## config.mk

```make
export PLATFORM = ihp-sg13g2
export DESIGN_NAME = keypad_timer_decoder_flat
export DESIGN_NICKNAME = d
export VERILOG_FILES = /design/src/rtl/keypad_timer_if.sv /design/src/rtl/keypad_timer_decoder.sv /design/src/flat_wrapper.sv
export SDC_FILE = /design/constraint.sdc
export NUM_CORES = 1
export LEC_CHECK = 0
export BUFFER_PORTS_ARGS = -buffer_cell sg13g2_buf_2
export CAP_MARGIN = 20
export CORE_ASPECT_RATIO = 1.5
export CORE_UTILIZATION = 30
export CTS_CLUSTER_SIZE = 8
export DETAILED_ROUTE_END_ITERATION = 12
export GPL_TIMING_DRIVEN = 1
export PLACE_DENSITY = 0.54
export SLEW_MARGIN = 10
export SYNTH_ARGS = -nofsm -noshare
export SYNTH_HDL_FRONTEND = slang
export SYNTH_SLANG_ARGS = --single-unit
```

## constraint.sdc

```tcl
create_clock -name clk -period 1.1 [get_ports clk]
set_clock_uncertainty 0.05 [all_clocks]
set_input_delay 0.33 -clock clk [delete_from_list [all_inputs] [get_ports clk]]
set_output_delay 0.33 -clock clk [all_outputs]
set_load 0.01 [all_outputs]
```

## src/rtl/keypad_timer_if.sv

```systemverilog
// Keypad encoder to timer decoder link: encoder-driven controls plus the
// BCD time and status returned to the display and magnetron logic.
interface keypad_timer_if;
  logic       en;
  logic [3:0] D;
  logic       load;
  logic       pgt_1Hz;
  logic [3:0] sec_ones;
  logic [3:0] sec_tens;
  logic [3:0] min_ones;
  logic       zero;
  logic       running;
  logic       done;
  logic       err;

  modport master (
    output en, D, load, pgt_1Hz,
    input  sec_ones, sec_tens, min_ones, zero, running, done, err
  );

  modport slave (
    input  en, D, load, pgt_1Hz,
    output sec_ones, sec_tens, min_ones, zero, running, done, err
  );
endinterface

```

## src/rtl/keypad_timer_decoder.sv

```systemverilog
// Decodes keypad strobes into an M:SS BCD cook time and counts it down
// once per 1 Hz tick while the encoder holds the run mode.
module keypad_timer_decoder #(
  parameter int unsigned SYNC_STAGES  = 2,
  parameter int unsigned SEC_TENS_MAX = 5
) (
  input  logic          clk,
  input  logic          clear,
  keypad_timer_if.slave kp
);
  localparam int unsigned DW = 4;

  typedef enum logic [1:0] {ST_ENTRY, ST_RUN, ST_HOLD, ST_DONE} state_e;

  state_e                 state_q, state_d;
  logic [SYNC_STAGES-1:0] load_sync_q, load_sync_d;
  logic [SYNC_STAGES-1:0] pgt_sync_q, pgt_sync_d;
  logic [SYNC_STAGES-1:0] en_sync_q, en_sync_d;
  logic                   pgt_prev_q, pgt_prev_d;
  logic                   en_prev_q, en_prev_d;
  logic [DW-1:0]          sec_ones_q, sec_ones_d;
  logic [DW-1:0]          sec_tens_q, sec_tens_d;
  logic [DW-1:0]          min_ones_q, min_ones_d;
  logic                   running_q, running_d;
  logic                   done_q, done_d;
  logic                   err_q, err_d;

  logic          load_s, pgt_s, en_s;
  logic          strb, en_rise, accept, tick;
  logic          digit_ok, shift_ok, zero_c, at_one;
  logic [DW-1:0] dec_ones, dec_tens, dec_min;

  assign load_s   = load_sync_q[SYNC_STAGES-1];
  assign pgt_s    = pgt_sync_q[SYNC_STAGES-1];
  assign en_s     = en_sync_q[SYNC_STAGES-1];
  assign strb     = pgt_s & ~pgt_prev_q;
  assign en_rise  = en_s & ~en_prev_q;
  assign accept   = strb & ~en_s & load_s;
  assign tick     = strb & en_s;
  assign digit_ok = (kp.D <= DW'(9));
  // The current units digit becomes the seconds-tens digit after a shift.
  assign shift_ok = (sec_ones_q <= DW'(SEC_TENS_MAX));
  assign zero_c   = (min_ones_q == '0) && (sec_tens_q == '0) && (sec_ones_q == '0);
  assign at_one   = (min_ones_q == '0) && (sec_tens_q == '0) && (sec_ones_q == DW'(1));

  // Synchroniser chains and edge-detect history
  always_comb begin
    load_sync_d = {load_sync_q[SYNC_STAGES-2:0], kp.load};
    pgt_sync_d  = {pgt_sync_q[SYNC_STAGES-2:0], kp.pgt_1Hz};
    en_sync_d   = {en_sync_q[SYNC_STAGES-2:0], kp.en};
    pgt_prev_d  = pgt_s;
    en_prev_d   = en_s;
  end

  // One-second decrement with borrow across tens and minutes
  always_comb begin
    dec_ones = sec_ones_q - DW'(1);
    dec_tens = sec_tens_q;
    dec_min  = min_ones_q;
    if (sec_ones_q == '0) begin
      dec_ones = DW'(9);
      if (sec_tens_q == '0) begin
        dec_tens = DW'(SEC_TENS_MAX);
        dec_min  = min_ones_q - DW'(1);
      end else begin
        dec_tens = sec_tens_q - DW'(1);
      end
    end
  end

  always_ff @(posedge clk or posedge clear) begin
    if (clear) begin
      state_q <= ST_ENTRY;
    end else begin
      state_q <= state_d;
    end
  end

  always_comb begin
    state_d = state_q;
    case (state_q)
      ST_ENTRY: if (en_rise && !zero_c) state_d = ST_RUN;
      ST_RUN: begin
        if (!en_s)                state_d = ST_HOLD;
        else if (tick && at_one)  state_d = ST_DONE;
      end
      ST_HOLD: begin
        if (en_rise)                  state_d = ST_RUN;
        else if (accept && digit_ok)  state_d = ST_ENTRY;
      end
      ST_DONE: if (accept && digit_ok) state_d = ST_ENTRY;
      default: state_d = ST_ENTRY;
    endcase
  end

  always_comb begin
    sec_ones_d = sec_ones_q;
    sec_tens_d = sec_tens_q;
    min_ones_d = min_ones_q;
    done_d     = 1'b0;
    err_d      = 1'b0;
    running_d  = (state_d == ST_RUN);
    case (state_q)
      ST_ENTRY: begin
        if (accept) begin
          if (digit_ok && shift_ok) begin
            {min_ones_d, sec_tens_d, sec_ones_d} = {sec_tens_q, sec_ones_q, kp.D};
          end else begin
            err_d = 1'b1;
          end
        end
        if (en_rise && zero_c) err_d = 1'b1;
      end
      ST_RUN: begin
        // Dropping en wins over a coincident tick.
        if (en_s && tick) begin
          {min_ones_d, sec_tens_d, sec_ones_d} = {dec_min, dec_tens, dec_ones};
          done_d = at_one;
        end
      end
      ST_HOLD, ST_DONE: begin
        if (accept) begin
          if (digit_ok) begin
            {min_ones_d, sec_tens_d, sec_ones_d} = {DW'(0), DW'(0), kp.D};
          end else begin
            err_d = 1'b1;
          end
        end
        if (state_q == ST_DONE && en_rise) err_d = 1'b1;
      end
      default: ;
    endcase
  end

  always_ff @(posedge clk or posedge clear) begin
    if (clear) begin
      load_sync_q <= '0;
      pgt_sync_q  <= '0;
      en_sync_q   <= '0;
      pgt_prev_q  <= 1'b0;
      en_prev_q   <= 1'b0;
      sec_ones_q  <= '0;
      sec_tens_q  <= '0;
      min_ones_q  <= '0;
      running_q   <= 1'b0;
      done_q      <= 1'b0;
      err_q       <= 1'b0;
    end else begin
      load_sync_q <= load_sync_d;
      pgt_sync_q  <= pgt_sync_d;
      en_sync_q   <= en_sync_d;
      pgt_prev_q  <= pgt_prev_d;
      en_prev_q   <= en_prev_d;
      sec_ones_q  <= sec_ones_d;
      sec_tens_q  <= sec_tens_d;
      min_ones_q  <= min_ones_d;
      running_q   <= running_d;
      done_q      <= done_d;
      err_q       <= err_d;
    end
  end

  assign kp.sec_ones = sec_ones_q;
  assign kp.sec_tens = sec_tens_q;
  assign kp.min_ones = min_ones_q;
  assign kp.zero     = zero_c;
  assign kp.running  = running_q;
  assign kp.done     = done_q;
  assign kp.err      = err_q;
endmodule
```

## src/flat_wrapper.sv

```systemverilog
// flat-port wrapper written by rule: the top's interface ports become plain ports
module keypad_timer_decoder_flat 
#(
  parameter int unsigned SYNC_STAGES  = 2,
  parameter int unsigned SEC_TENS_MAX = 5
)
  (clk, clear, kp_en, kp_D, kp_load, kp_pgt_1Hz, kp_sec_ones, kp_sec_tens, kp_min_ones, kp_zero, kp_running, kp_done, kp_err);
  keypad_timer_if kp_i ();
  input  logic clk;
  input  logic clear;
  input wire logic [$bits(kp_i.en)-1:0] kp_en;
  input wire logic [$bits(kp_i.D)-1:0] kp_D;
  input wire logic [$bits(kp_i.load)-1:0] kp_load;
  input wire logic [$bits(kp_i.pgt_1Hz)-1:0] kp_pgt_1Hz;
  output wire logic [$bits(kp_i.sec_ones)-1:0] kp_sec_ones;
  output wire logic [$bits(kp_i.sec_tens)-1:0] kp_sec_tens;
  output wire logic [$bits(kp_i.min_ones)-1:0] kp_min_ones;
  output wire logic [$bits(kp_i.zero)-1:0] kp_zero;
  output wire logic [$bits(kp_i.running)-1:0] kp_running;
  output wire logic [$bits(kp_i.done)-1:0] kp_done;
  output wire logic [$bits(kp_i.err)-1:0] kp_err;
  assign kp_i.en = kp_en;
  assign kp_i.D = kp_D;
  assign kp_i.load = kp_load;
  assign kp_i.pgt_1Hz = kp_pgt_1Hz;
  assign kp_sec_ones = kp_i.sec_ones;
  assign kp_sec_tens = kp_i.sec_tens;
  assign kp_min_ones = kp_i.min_ones;
  assign kp_zero = kp_i.zero;
  assign kp_running = kp_i.running;
  assign kp_done = kp_i.done;
  assign kp_err = kp_i.err;
  keypad_timer_decoder #(.SYNC_STAGES(SYNC_STAGES), .SEC_TENS_MAX(SEC_TENS_MAX)) u_core (.clk(clk), .clear(clear), .kp(kp_i));
endmodule
```

## ihp-sg13g2_excerpts/config.mk

```make
# Excerpt of ihp-sg13g2/config.mk
# A value set with ?= is a default, which the design's own settings replace.
export DONT_USE_CELLS += \
sg13g2_lgcp_1 \
sg13g2_sighold \
sg13g2_slgcp_1 \
sg13g2_dfrbp_2
export IO_PLACER_V ?= Metal2
export IO_PLACER_H ?= Metal3
export MIN_ROUTING_LAYER    ?= Metal2
export MAX_ROUTING_LAYER    ?= Metal5
```

## ihp-sg13g2_excerpts/tech.lef

```lef
# Excerpt of ihp-sg13g2/lef/sg13g2_tech.lef
LAYER Metal1
  TYPE ROUTING ;
  DIRECTION HORIZONTAL ;
  PITCH 0.42 ;
  WIDTH 0.16 ;
END Metal1
LAYER Metal2
  TYPE ROUTING ;
  DIRECTION VERTICAL ;
  PITCH 0.48 ;
  WIDTH 0.20 ;
END Metal2
LAYER Metal3
  TYPE ROUTING ;
  DIRECTION HORIZONTAL ;
  PITCH 0.42 ;
  WIDTH 0.20 ;
END Metal3
LAYER Metal4
  TYPE ROUTING ;
  DIRECTION VERTICAL ;
  PITCH 0.48 ;
  WIDTH 0.20 ;
END Metal4
LAYER Metal5
  TYPE ROUTING ;
  DIRECTION HORIZONTAL ;
  PITCH 0.42 ;
  WIDTH 0.20 ;
END Metal5
# Excerpt of ihp-sg13g2/lef/sg13g2_stdcell.lef
SITE CoreSite
  CLASS CORE ;
  SIZE 0.48 BY 3.78 ;
END CoreSite
```

## ihp-sg13g2_excerpts/setRC.tcl

```tcl
# Excerpt of ihp-sg13g2/setRC.tcl
# Resistance in kohm and capacitance in pF, per um of wire. Final timing uses extracted values instead.
set_layer_rc -layer Metal2 -resistance 2.53519E-03 -capacitance 1.69121E-04
set_layer_rc -layer Metal3 -resistance 1.54329E-03 -capacitance 1.82832E-04
set_layer_rc -layer Metal4 -resistance 6.31424E-04 -capacitance 1.66454E-04
set_layer_rc -layer Metal5 -resistance 6.84051E-04 -capacitance 8.57431E-05
set_wire_rc -signal -resistance 2.07259E-03 -capacitance 1.73072E-04
set_wire_rc -clock -resistance 2.48603E-03 -capacitance 1.44812E-04
```

## ihp-sg13g2_excerpts/cells.lib

```liberty
/* An excerpt, not the whole library; the values are those that the flow read. It holds, for a
   selection of cell families, the type with the most instances after synthesis (run 1). Some cells
   of the worst setup path after synthesis (run 1) are included. Delay tables are given for some
   arcs of that path. Of an arc's conditions, only those that set its delay on the path are kept.
   Other cells, attributes and tables are omitted. */
/* ihp-sg13g2/lib/sg13g2_stdcell_typ_1p20V_25C.lib */
library (sg13g2_stdcell_typ_1p20V_25C) {
  delay_model : table_lookup;
  capacitive_load_unit (1,pf);
  leakage_power_unit : "1pW";
  time_unit : "1ns";
  voltage_unit : "1V";
  nom_temperature : 25;
  nom_voltage : 1.2;
  operating_conditions (sg13g2_stdcell_typ_1p20V_25C) {
    process : 1;
    temperature : 25;
    voltage : 1.2;
  }
  lu_table_template (TIMING_DELAY_7x7ds1) {
    variable_1 : input_net_transition;
    variable_2 : total_output_net_capacitance;
  }
  cell (sg13g2_a21o_1) {
    area : 12.7008;
    pin (X) {
      direction : "output";
      function : "((A1*A2)+B1)";
      timing () {
        related_pin : "A1";
        timing_sense : positive_unate;
        timing_type : combinational;
        when : "!B1";
        cell_rise (TIMING_DELAY_7x7ds1) {
          index_1 ("0.0186, 0.0966, 0.174, 0.3294, 0.6408, 1.263, 2.5074");
          index_2 ("0.001, 0.0234, 0.039, 0.0648, 0.108, 0.18, 0.3");
          values ( \
            "0.0807687, 0.15146, 0.195473, 0.267231, 0.386899, 0.586296, 0.918436", \
            "0.116643, 0.187459, 0.231451, 0.303439, 0.423359, 0.623019, 0.954578", \
            "0.142067, 0.214006, 0.258032, 0.330026, 0.450148, 0.649615, 0.981533", \
            "0.179515, 0.252822, 0.297045, 0.368987, 0.488854, 0.688005, 1.02054", \
            "0.23237, 0.310828, 0.354629, 0.426105, 0.545922, 0.745166, 1.07728", \
            "0.304206, 0.395567, 0.439475, 0.510596, 0.629839, 0.829268, 1.1608", \
            "0.396364, 0.507762, 0.554141, 0.625639, 0.74573, 0.944857, 1.27636" \
          );
        }
      }
    }
    pin (A1) {
      direction : "input";
      capacitance : 0.00271758;
      rise_capacitance : 0.00270998;
      fall_capacitance : 0.00272519;
    }
    pin (A2) {
      direction : "input";
      capacitance : 0.00280734;
      rise_capacitance : 0.00285139;
      fall_capacitance : 0.00276328;
    }
    pin (B1) {
      direction : "input";
      capacitance : 0.00263163;
      rise_capacitance : 0.00269596;
      fall_capacitance : 0.00256731;
    }
  }
  cell (sg13g2_a21oi_1) {
    area : 9.072;
    cell_leakage_power : 114.477;
    pin (Y) {
      direction : "output";
      function : "!((A1*A2)+B1)";
    }
    pin (A1) {
      direction : "input";
      capacitance : 0.00301392;
      rise_capacitance : 0.00298592;
      fall_capacitance : 0.00304192;
    }
    pin (A2) {
      direction : "input";
      capacitance : 0.00304949;
      rise_capacitance : 0.00309582;
      fall_capacitance : 0.00300316;
    }
    pin (B1) {
      direction : "input";
      capacitance : 0.00287829;
      rise_capacitance : 0.0029488;
      fall_capacitance : 0.00280779;
    }
  }
  cell (sg13g2_and3_1) {
    area : 12.7008;
    pin (X) {
      direction : "output";
      function : "(A*B*C)";
      timing () {
        related_pin : "C";
        timing_sense : positive_unate;
        timing_type : combinational;
        cell_rise (TIMING_DELAY_7x7ds1) {
          index_1 ("0.0186, 0.0966, 0.174, 0.3294, 0.6408, 1.263, 2.5074");
          index_2 ("0.001, 0.0234, 0.039, 0.0648, 0.108, 0.18, 0.3");
          values ( \
            "0.102966, 0.178324, 0.22243, 0.294124, 0.413739, 0.612853, 0.944214", \
            "0.132, 0.208011, 0.252019, 0.323793, 0.443281, 0.642261, 0.973695", \
            "0.152779, 0.230248, 0.274508, 0.346346, 0.466001, 0.665074, 0.997022", \
            "0.18448, 0.264937, 0.309197, 0.381143, 0.500783, 0.699853, 1.03113", \
            "0.230182, 0.31692, 0.361601, 0.433694, 0.553215, 0.752401, 1.08406", \
            "0.288852, 0.39, 0.4359, 0.508476, 0.62829, 0.827051, 1.15799", \
            "0.366046, 0.489932, 0.541633, 0.617824, 0.73948, 0.938305, 1.27002" \
          );
        }
      }
    }
    pin (A) {
      direction : "input";
      capacitance : 0.00253572;
      rise_capacitance : 0.0025286;
      fall_capacitance : 0.00254283;
    }
    pin (B) {
      direction : "input";
      capacitance : 0.00251441;
      rise_capacitance : 0.00255653;
      fall_capacitance : 0.00247229;
    }
    pin (C) {
      direction : "input";
      capacitance : 0.00252248;
      rise_capacitance : 0.00257661;
      fall_capacitance : 0.00246835;
    }
  }
  cell (sg13g2_dfrbpq_1) {
    area : 48.9888;
    cell_leakage_power : 510.516;
    pin (Q) {
      direction : "output";
      function : "IQ";
    }
    pin (CLK) {
      direction : "input";
      capacitance : 0.00276968;
      rise_capacitance : 0.00296935;
      fall_capacitance : 0.00253673;
    }
    pin (D) {
      direction : "input";
      capacitance : 0.00141962;
      rise_capacitance : 0.00140953;
      fall_capacitance : 0.00142972;
    }
    pin (RESET_B) {
      direction : "input";
      capacitance : 0.00508666;
      rise_capacitance : 0.00509659;
      fall_capacitance : 0.00507838;
    }
    ff (IQ,IQN) {
      clear : "RESET_B'";
      clocked_on : "CLK";
      next_state : "D";
    }
  }
  cell (sg13g2_o21ai_1) {
    area : 9.072;
    cell_leakage_power : 126.64;
    pin (Y) {
      direction : "output";
      function : "!((A1+A2)*B1)";
      timing () {
        related_pin : "A1";
        timing_sense : negative_unate;
        timing_type : combinational;
        cell_rise (TIMING_DELAY_7x7ds1) {
          index_1 ("0.0186, 0.0966, 0.174, 0.3294, 0.6408, 1.263, 2.5074");
          index_2 ("0.001, 0.0234, 0.039, 0.0648, 0.108, 0.18, 0.3");
          values ( \
            "0.0668415, 0.223627, 0.330984, 0.508018, 0.804765, 1.29807, 2.12143", \
            "0.0953483, 0.256032, 0.363672, 0.540956, 0.837477, 1.33134, 2.15476", \
            "0.113884, 0.283765, 0.391799, 0.569293, 0.86581, 1.36012, 2.18272", \
            "0.14018, 0.334521, 0.447091, 0.626565, 0.923634, 1.41808, 2.24234", \
            "0.177062, 0.419033, 0.545726, 0.737104, 1.04045, 1.5361, 2.35958", \
            "0.230108, 0.545586, 0.69841, 0.92049, 1.25197, 1.76604, 2.59242", \
            "0.311662, 0.729801, 0.929623, 1.20332, 1.59581, 2.17108, 3.04503" \
          );
        }
      }
    }
    pin (A1) {
      direction : "input";
      capacitance : 0.00337155;
      rise_capacitance : 0.00346418;
      fall_capacitance : 0.00327892;
    }
    pin (A2) {
      direction : "input";
      capacitance : 0.0033406;
      rise_capacitance : 0.00352754;
      fall_capacitance : 0.00315366;
    }
    pin (B1) {
      direction : "input";
      capacitance : 0.00320963;
      rise_capacitance : 0.00329962;
      fall_capacitance : 0.00311964;
    }
  }
}
```

; ---- The excerpt's cells in the synthesized netlist (run 1)
[synth_cells_by_type]
columns = lib_cell, count, total_area_um2
row1 = dfrbpq_1, 25, 1224.7
row2 = o21ai_1, 21, 190.5
row3 = a21oi_1, 11, 99.8
row4 = a21o_1, 7, 88.9
row5 = and3_1, 3, 38.1
row6 = other types (24), 80, 821.8
row7 = all cells, 147, 2463.8

; ---- Slew, load and delay along the worst setup path after synthesis (run 1)
; OpenSTA, ideal clock, no wires.
[synth_launch]
kind = input -> register
input_arrival_ns = 0.3300
[synth_arcs]
columns = lib_cell, pins, edge_in_out, input_transition_ns, load_cap_pF, arc_delay_ns, out_arrival_ns
row1 = o21ai_1, A1 to Y, fall to rise, 0.0000, 0.0121, 0.1373, 0.4673
row2 = and3_1, C to X, rise to rise, 0.1528, 0.0088, 0.1740, 0.6412
row3 = a21o_1, A1 to X, rise to rise, 0.0556, 0.0039, 0.1068, 0.7480
row4 = buf_4, A to X, rise to rise, 0.0324, 0.0275, 0.0999, 0.8480
row5 = o21ai_1, B1 to Y, rise to fall, 0.0447, 0.0055, 0.0579, 0.9059
row6 = a21o_1, A2 to X, fall to fall, 0.0605, 0.0014, 0.1186, 1.0245
[synth_capture]
arrival_time_ns = 1.0245
required_ns = 0.9310
slack_ns = -0.0935

==> flow_summary.toml, run 1 <==
[floorplan]
start_util_pct = 31.7
die_w_um = 109
pin_count = 25
die_y_um = 146
dieArea_um2 = 15900
coreArea_um2 = 7770
n_tap_cell = 0
rows = 28

[status]
status = "finished, violations left"
violations = "negative setup slack"

[power]
switching_share_pct = 31.9
leakage_nw = 297
combPwrFrac_pct = 43.2
power_mw = 3.70
seqPwrFrac_pct = 46.3
internal-power_mw = 2.52
ir_drop_v = 0.00670
powerDensity_nw_per_um2 = 1140
power.switching_mw = 1.18
power_frac_clock_pct = 10.5

[grt]
grt_use_metal4_pct = 0
grt_pass1_wl_um = 8230
grt_usage_pct = 4.67
gr-max-usage-layer = "Metal2"
antenna_found_initial = 0
grt_overflow = 0
grt_use_metal2_pct = 13.0
grt_max_degree = 9
grt_pass1_vias = 1326
metal3_usage_pct = 6.55

[setup_path]
crit_chain = "nor4_2 -> nand2_2 -> nor2_2 -> buf_2"
r2r-start = "u_core.kp.sec_ones[2]"
slowest_delay_ns = 0.21
critPathArrivalTime_ns = 0.86
reg2reg_to = "u_core.kp.sec_tens[3]"
crit_path_top_delay_cell = "dfrbpq_2"
rr_worst_depth = 7
crit_path_end = "kp_zero"
startpoint = "u_core.kp.sec_ones[2]"
endpoint_kind = "output port"
worst-setup-path-type = "flip-flop to output port"
critPathRequiredTime_ns = 0.72
critPathLaunchType = "flip-flop"
r2r_slack_ns = -0.11
crit_fanout = 5

[logic_synthesis]
avgSynthCellArea_um2 = 16.8
synth.distinct_cells = 29
synth-seq-cells = 25
seq_area_frac_synth_pct = 49.7
yosysWarnings = 1
yosys-top-cells-area = "dfrbpq_1 50%, o21ai_1 7.7%, a21oi_1 4.1%"
synth_flop_cell = "dfrbpq_1"
synth_top_area_share_pct = 49.7
synthesis.nets = 156
syn_area_um2 = 2460
netlist_instances = 147
yosysTopAreaCell = "dfrbpq_1"

[sta]
hold_viol_final = 0
slew_headroom_pct = 92.6
drv_fanout = 0
fin_hold_ws_ns = 0.143
fin_tns_setup_ns = -0.566
rsz0062_at_grt = "yes"
timing.final.crit_share_pct = 112
fmax_mhz = 809
setup_viol = 9
worstMarginPinSlew_ns = 0.186
period_needed_ns = 1.24
final_max_slew_viol_count = 0
worst_slack_ns = -0.136

[cells_and_area]
final_util_pct = 41.6
final_cell_mix = "49 x buf_1, 30 x buf_2, 22 x dfrbpq_1"
drive_gt1_share_pct = 24.9
fillCellCount = 511
antennaDiodeCount = 0
stdcell_count = 233
fin_nets = 241
syn2layout_area_growth_pct = 31.1
final_area_um2 = 3230
final_common_cell = "buf_1"

[routing]
vias_per_cell = 5.91
vias = 1376
wl_per_cell_um = 22.0
dr.pass1.iters = 4
postRouteAntennaNets = 0
drt_iter0_drc = 49
routed_wl_um = 5130
route.detailed.drc = 0

[clock_network]
insertion_delay_ns = 0.20
root_buffer = "buf_4"
hold_buffers = 0
tritoncts = "done"
cts_made_buffers = 5
htreeDepth = 2
cts.sinks = 25
clock_path_buffers = 2
path_clk_slew_ns = 0.05

[min_path]
hold_path_class = "flip-flop to flip-flop"
hp-start = "u_core.en_sync_q[0]"

[placement]
place_area_um2 = 2980
dp_hpwl_um = 4110
dpl.cell_count = 218
gp_congestion = 0.473
io_buffers = 24
pre_cts_ws_ns = -0.207

[flow_run]
maxCapViolCount = 0
-- worst max-delay path, delay by kind of cell (launching register included) --
kind                   cells  cell delay, ns
flip-flops                 1            0.21
buffers and inverters      1            0.09
AND/OR/NAND/NOR            3            0.36
-- Yosys cell counts, drive strengths merged, types with 3 or more instances --
library cell and number:
dfrbpq 25, o21ai 21, a21oi 11, nand3 11
inv 9, nor2 9, a21o 7, buf 7
nand2 7, nor2b 6, nor3 6, a22oi 4
nand2b 4, nor4 4, and2 3, and3 3
or4 3
-- registers in the layout, indices dropped and copies added, names as in the netlist, 2 cells and up --
name / cells
u_core.kp.min_ones: 4
u_core.kp.sec_ones: 4
u_core.kp.sec_tens: 4
u_core.en_sync_q: 2
u_core.load_sync_q: 2
u_core.pgt_sync_q: 2
u_core.state_q: 2
-- repair_timing --
item,4_1_cts,5_1_grt
pin swaps,5,7
endpoints found under the hold margin,0,0
setup buffers,5,2
gates resized for setup,6,13
setup endpoints to repair,10,19
-- power groups by stage --
stage               clock network [mW]  registers [mW]  logic, mW
floorplan                            0            1.80      0.836
global placement                     0            1.71       1.35
detailed placement                   0            1.72       1.36
CTS                              0.402            1.70       1.43
global route                     0.435            1.73       1.77
finish                           0.386            1.71       1.60
-- worst min-delay path by stage --
stage | end | depth (start not counted) | slack [ns]
floorplan | u_core.en_sync_q[1] | 0 | 0.13
global route | u_core.pgt_sync_q[0] | 1 | 0.15
detailed placement | u_core.en_sync_q[1] | 0 | 0.13
finish | u_core.en_sync_q[1] | 0 | 0.14
CTS | u_core.en_sync_q[1] | 0 | 0.15
global placement | u_core.load_sync_q[1] | 0 | 0.13
-- cell type report --
cell class	instances	area, um2	area share (%)
clock buffer	5	72.6	2.25
clock inverter	3	16.3	0.506
inverter	9	49.0	1.52
multi-input combinational	106	1100	34.1
sequential	25	1230	38.1
timing repair buffer	85	760	23.5
-- per-layer routing --
layer / up-vias / share of wire, % / wire length, um
Metal1: 715 / - / -
Metal5: - / 0 / 0
Metal4: 0 / 3.3 / 170
Metal3: 35 / 39 / 2010
Metal2: 626 / 58 / 2950
-- kinds of logic after synthesis --
kind of cell / Yosys count / synth area share, %
and+or+nand+nor: 60 / 23.9
AOI/OAI and AO/OA: 44 / 17.7
DFF: 25 / 49.7
buffers and inverters: 16 / 7.51
xor gates and xnor gates: 2 / 1.18
Power figures use the tool's default switching activity.
==> inputs of run 2 (changes only) <==
- CORE_MARGIN: unset -> 22
- PLACE_DENSITY: 0.54 -> 0.52
- clock period: 1.1 -> 1.59 ns (I/O delays scaled with it)
==> flow_summary.toml, run 2 (synthesized netlist as in run 1, its figures left out) <==
[status]
status = "finished clean"

[grt]
grt_pass1_wl_um = 7500
grt_usage_pct = 3.80
grt_overflow = 0
grt_pass1_vias = 1153
antenna_found_initial = 0
grt_max_degree = 9

[sta]
worst_slack_ns = 0.100
timing.final.crit_share_pct = 93.7
fin_hold_ws_ns = 0.146
final_max_slew_viol_count = 0
period_needed_ns = 1.49
drv_fanout = 0
fin_tns_setup_ns = 0
worstMarginPinSlew_ns = 0.249
hold_viol_final = 0
rsz0062_at_grt = "no"
fmax_mhz = 671
setup_viol = 0
slew_headroom_pct = 90.1

[power]
ir_drop_v = 0.00267
leakage_nw = 337
powerDensity_nw_per_um2 = 822

[setup_path]
crit_fanout = 7
r2r_slack_ns = 0.33
critPathArrivalTime_ns = 0.96
critPathRequiredTime_ns = 1.06
endpoint_kind = "output port"
worst-setup-path-type = "flip-flop to output port"
critPathLaunchType = "flip-flop"

[cells_and_area]
antennaDiodeCount = 0
drive_gt1_share_pct = 18.7
syn2layout_area_growth_pct = 11.8
final_common_cell = "dfrbpq_1"
regArea_um2 = 1220
final_cell_mix = "25 x dfrbpq_1, 24 x buf_2, 21 x o21ai_1"
multi_input_comb_area_um2 = 1070
fillCellCount = 551
fin_nets = 195

[floorplan]
n_tap_cell = 0
pin_count = 25
die_w_um = 118
coreArea_um2 = 8050
dieArea_um2 = 18300
start_util_pct = 30.6
die_y_um = 155
rows = 29

[placement]
dp_hpwl_um = 3730
io_buffers = 24
pre_cts_ws_ns = 0.0754
gp_congestion = 0.500

[routing]
vias_per_cell = 6.42
routed_wl_um = 4790
drt_iter0_drc = 92
wl_per_cell_um = 25.6
postRouteAntennaNets = 0
dr.pass1.iters = 4
route.detailed.drc = 0
vias = 1200

[clock_network]
root_buffer = "buf_4"
hold_buffers = 0
tritoncts = "done"
insertion_delay_ns = 0.20
path_clk_slew_ns = 0.05
clock_path_buffers = 2
cts_made_buffers = 5
cts.sinks = 25
htreeDepth = 2

[flow_run]
maxCapViolCount = 0

[min_path]
hold_path_class = "flip-flop to flip-flop"
run 2: power breakdown:
group          switching, mW  internal, mW  total, mW
registers              0.157          1.09       1.24
logic                  0.434         0.324      0.759
clock network          0.140         0.122      0.262
total                  0.732          1.53       2.26
run 2: stage by stage:
step	total power, mW	area [um2]	utilization [%]	std cells
2_1_floorplan	1.82	2460	-	147
3_3_place_gp	2.01	2650	32.9	178
3_5_place_dp	2.00	2650	32.9	178
4_1_cts	2.27	2740	34.0	186
5_1_grt	2.41	2750	34.2	187
6_report	2.26	2750	34.2	187
run 2: worst paths after layout:
kind	start	endpoint	cells after the start
worst min register to register	u_core.pgt_sync_q[0]	u_core.pgt_sync_q[1]	0
worst max register to register	u_core.kp.sec_ones[1]	u_core.kp.sec_tens[1]	6
min in group asynchronous	clear	u_core.en_prev_q	2
max in group asynchronous	clear	u_core.kp.err	3
worst min-delay path	u_core.pgt_sync_q[0]	u_core.pgt_sync_q[1]	0
worst max-delay path	u_core.kp.sec_ones[1]	kp_zero	4
run 2: routing by layer:
| metal | wire length (um) | share of wire, % | GRT usage (%) | vias to the layer above |
|---|---|---|---|---|
| Metal1 | - | - | - | 621 |
| Metal2 | 2710 | 57 | 10.7 | 540 |
| Metal3 | 1880 | 39 | 5.12 | 39 |
| Metal4 | 198 | 4.1 | 0.132 | 0 |
| Metal5 | 0 | 0 | 0 | - |
run 2: timing repair:
| item | 4_1_cts | 5_1_grt |
|---|---|---|
| gates resized for setup | 0 | 1 |
| setup buffers | 0 | 1 |
| setup endpoints to repair | 0 | 1 |
run 2: cell type report:
type	instances	area share, %
Clock buffer	5	2.64
Clock inverter	3	0.593
Inverter	9	1.78
Multi-Input combinational cell	106	38.7
Sequential cell	25	44.5
Timing Repair Buffer	39	11.9
run 2: worst max-delay path, stage by stage (launching register included):
cell	delay, ns
dfrbpq_1	0.25
nor4_2	0.19
nand2_1	0.14
nor2_1	0.09
buf_2	0.10
==> inputs of run 3 (changes only) <==
- CTS_BUF_LIST: unset -> sg13g2_buf_16
==> flow_summary.toml, run 3 (synthesized netlist as in run 1, its figures left out) <==
[setup_path]
critPathLaunchType = "flip-flop"
crit_fanout = 7
worst-setup-path-type = "flip-flop to output port"
critPathRequiredTime_ns = 1.06
endpoint_kind = "output port"
critPathArrivalTime_ns = 0.94

[clock_network]
tritoncts = "done"
root_buffer = "buf_16"
hold_buffers = 0
cts.sinks = 25
path_clk_slew_ns = 0.02
htreeDepth = 2
cts_made_buffers = 5
cts_resized = 0
clock_path_buffers = 2
cts_setup_buffers = 0
insertion_delay_ns = 0.13

[cells_and_area]
fillCellCount = 532
fin_nets = 194
antennaDiodeCount = 0
final_util_pct = 35.9
drive_gt1_share_pct = 18.3
final_cell_mix = "25 x dfrbpq_1, 24 x buf_2, 21 x o21ai_1"
final_common_cell = "dfrbpq_1"
syn2layout_area_growth_pct = 17.3

[sta]
worst_slack_ns = 0.125
slew_headroom_pct = 90.2
drv_fanout = 0
setup_viol = 0
rsz0062_at_grt = "no"
fmax_mhz = 683
fin_tns_setup_ns = 0
timing.final.crit_share_pct = 92.1
worstMarginPinSlew_ns = 0.245
final_max_slew_viol_count = 0
period_needed_ns = 1.46
hold_viol_final = 0

[routing]
vias_per_cell = 6.32
route.detailed.drc = 0
routed_wl_um = 4700
topRoutingLayerUsed = "Metal4"
wl_metal4_um = 185
vias = 1176
wl_per_cell_um = 25.3
drt_iter0_drc = 58
wl_metal3_um = 1880
dr.pass1.iters = 4
postRouteAntennaNets = 0
wl_metal2_um = 2640

[floorplan]
die_w_um = 118
pin_count = 25
die_y_um = 155
rows = 29
n_tap_cell = 0
start_util_pct = 30.6
dieArea_um2 = 18300
coreArea_um2 = 8050

[flow_run]
maxCapViolCount = 0

[min_path]
hold_path_class = "flip-flop to flip-flop"

[placement]
dp_hpwl_um = 3730
io_buffers = 24
gp_congestion = 0.500
pre_cts_ws_ns = 0.0754

[status]
status = "finished clean"

[power]
leakage_nw = 336
ir_drop_v = 0.00555
power_mw = 2.64
powerDensity_nw_per_um2 = 914

[grt]
grt_pass1_vias = 1139
antenna_found_initial = 0
grt_max_degree = 9
grt_pass1_wl_um = 7450
grt_usage_pct = 3.75
grt_overflow = 0
## run 3: cell types whose count changed in the layout (fill, tap and decap cells not counted)
cell and delta:
nor4_2 -1, nor4_1 +1, buf_1 -1, buf_4 -5, buf_16 +5
## run 3: report_power, final
| group | internal (mW) | switching [mW] |
|---|---|---|
| Sequential | 1.09 | 0.151 |
| Clock | 0.463 | 0.183 |
| Combinational | 0.318 | 0.433 |
| Total | 1.87 | 0.767 |
## run 3: path summary, 6_finish.rpt
check | from | endpoint | slack [ns] | cells past startpoint
max | u_core.kp.sec_tens[1] | kp_zero | 0.13 | 4
min | u_core.pgt_sync_q[0] | u_core.pgt_sync_q[1] | 0.14 | 0
max reg2reg | u_core.kp.sec_ones[2] | u_core.kp.min_ones[1] | 0.34 | 5
min reg2reg | u_core.pgt_sync_q[0] | u_core.pgt_sync_q[1] | 0.14 | 0
max in group asynchronous | clear | u_core.kp.err | 0.56 | 3
min in group asynchronous | clear | u_core.kp.sec_tens[1] | 0.62 | 2
## run 3: routing by layer
layer   track usage (%)  vias up
Metal3             5.25       31
Metal4                0        0
Metal1                -      623
Metal2             10.4      522
Metal5                0        -
## run 3: final cells by class
cell class / instances / area (um2) / area share (%)
Multi-Input combinational cell: 106 / 1050 / 36.5
Timing Repair Buffer: 38 / 319 / 11.0
Clock buffer: 5 / 227 / 7.85
Sequential cell: 25 / 1220 / 42.4
Inverter: 9 / 49.0 / 1.69
Clock inverter: 3 / 16.3 / 0.565
## run 3: per-stage QoR
step	std cells	area [um2]	hold slack, ns
floorplan	147	2460	0.134
global placement	178	2650	0.135
detailed placement	178	2650	0.135
CTS	186	2890	0.141
global route	186	2890	0.144
finish	186	2890	0.140
## run 3: worst max-delay path: stages (launching register included)
cell and delay [ns]:
dfrbpq_1 0.22, nor4_1 0.24, nand2_1 0.15, nor2_1 0.09, buf_2 0.10
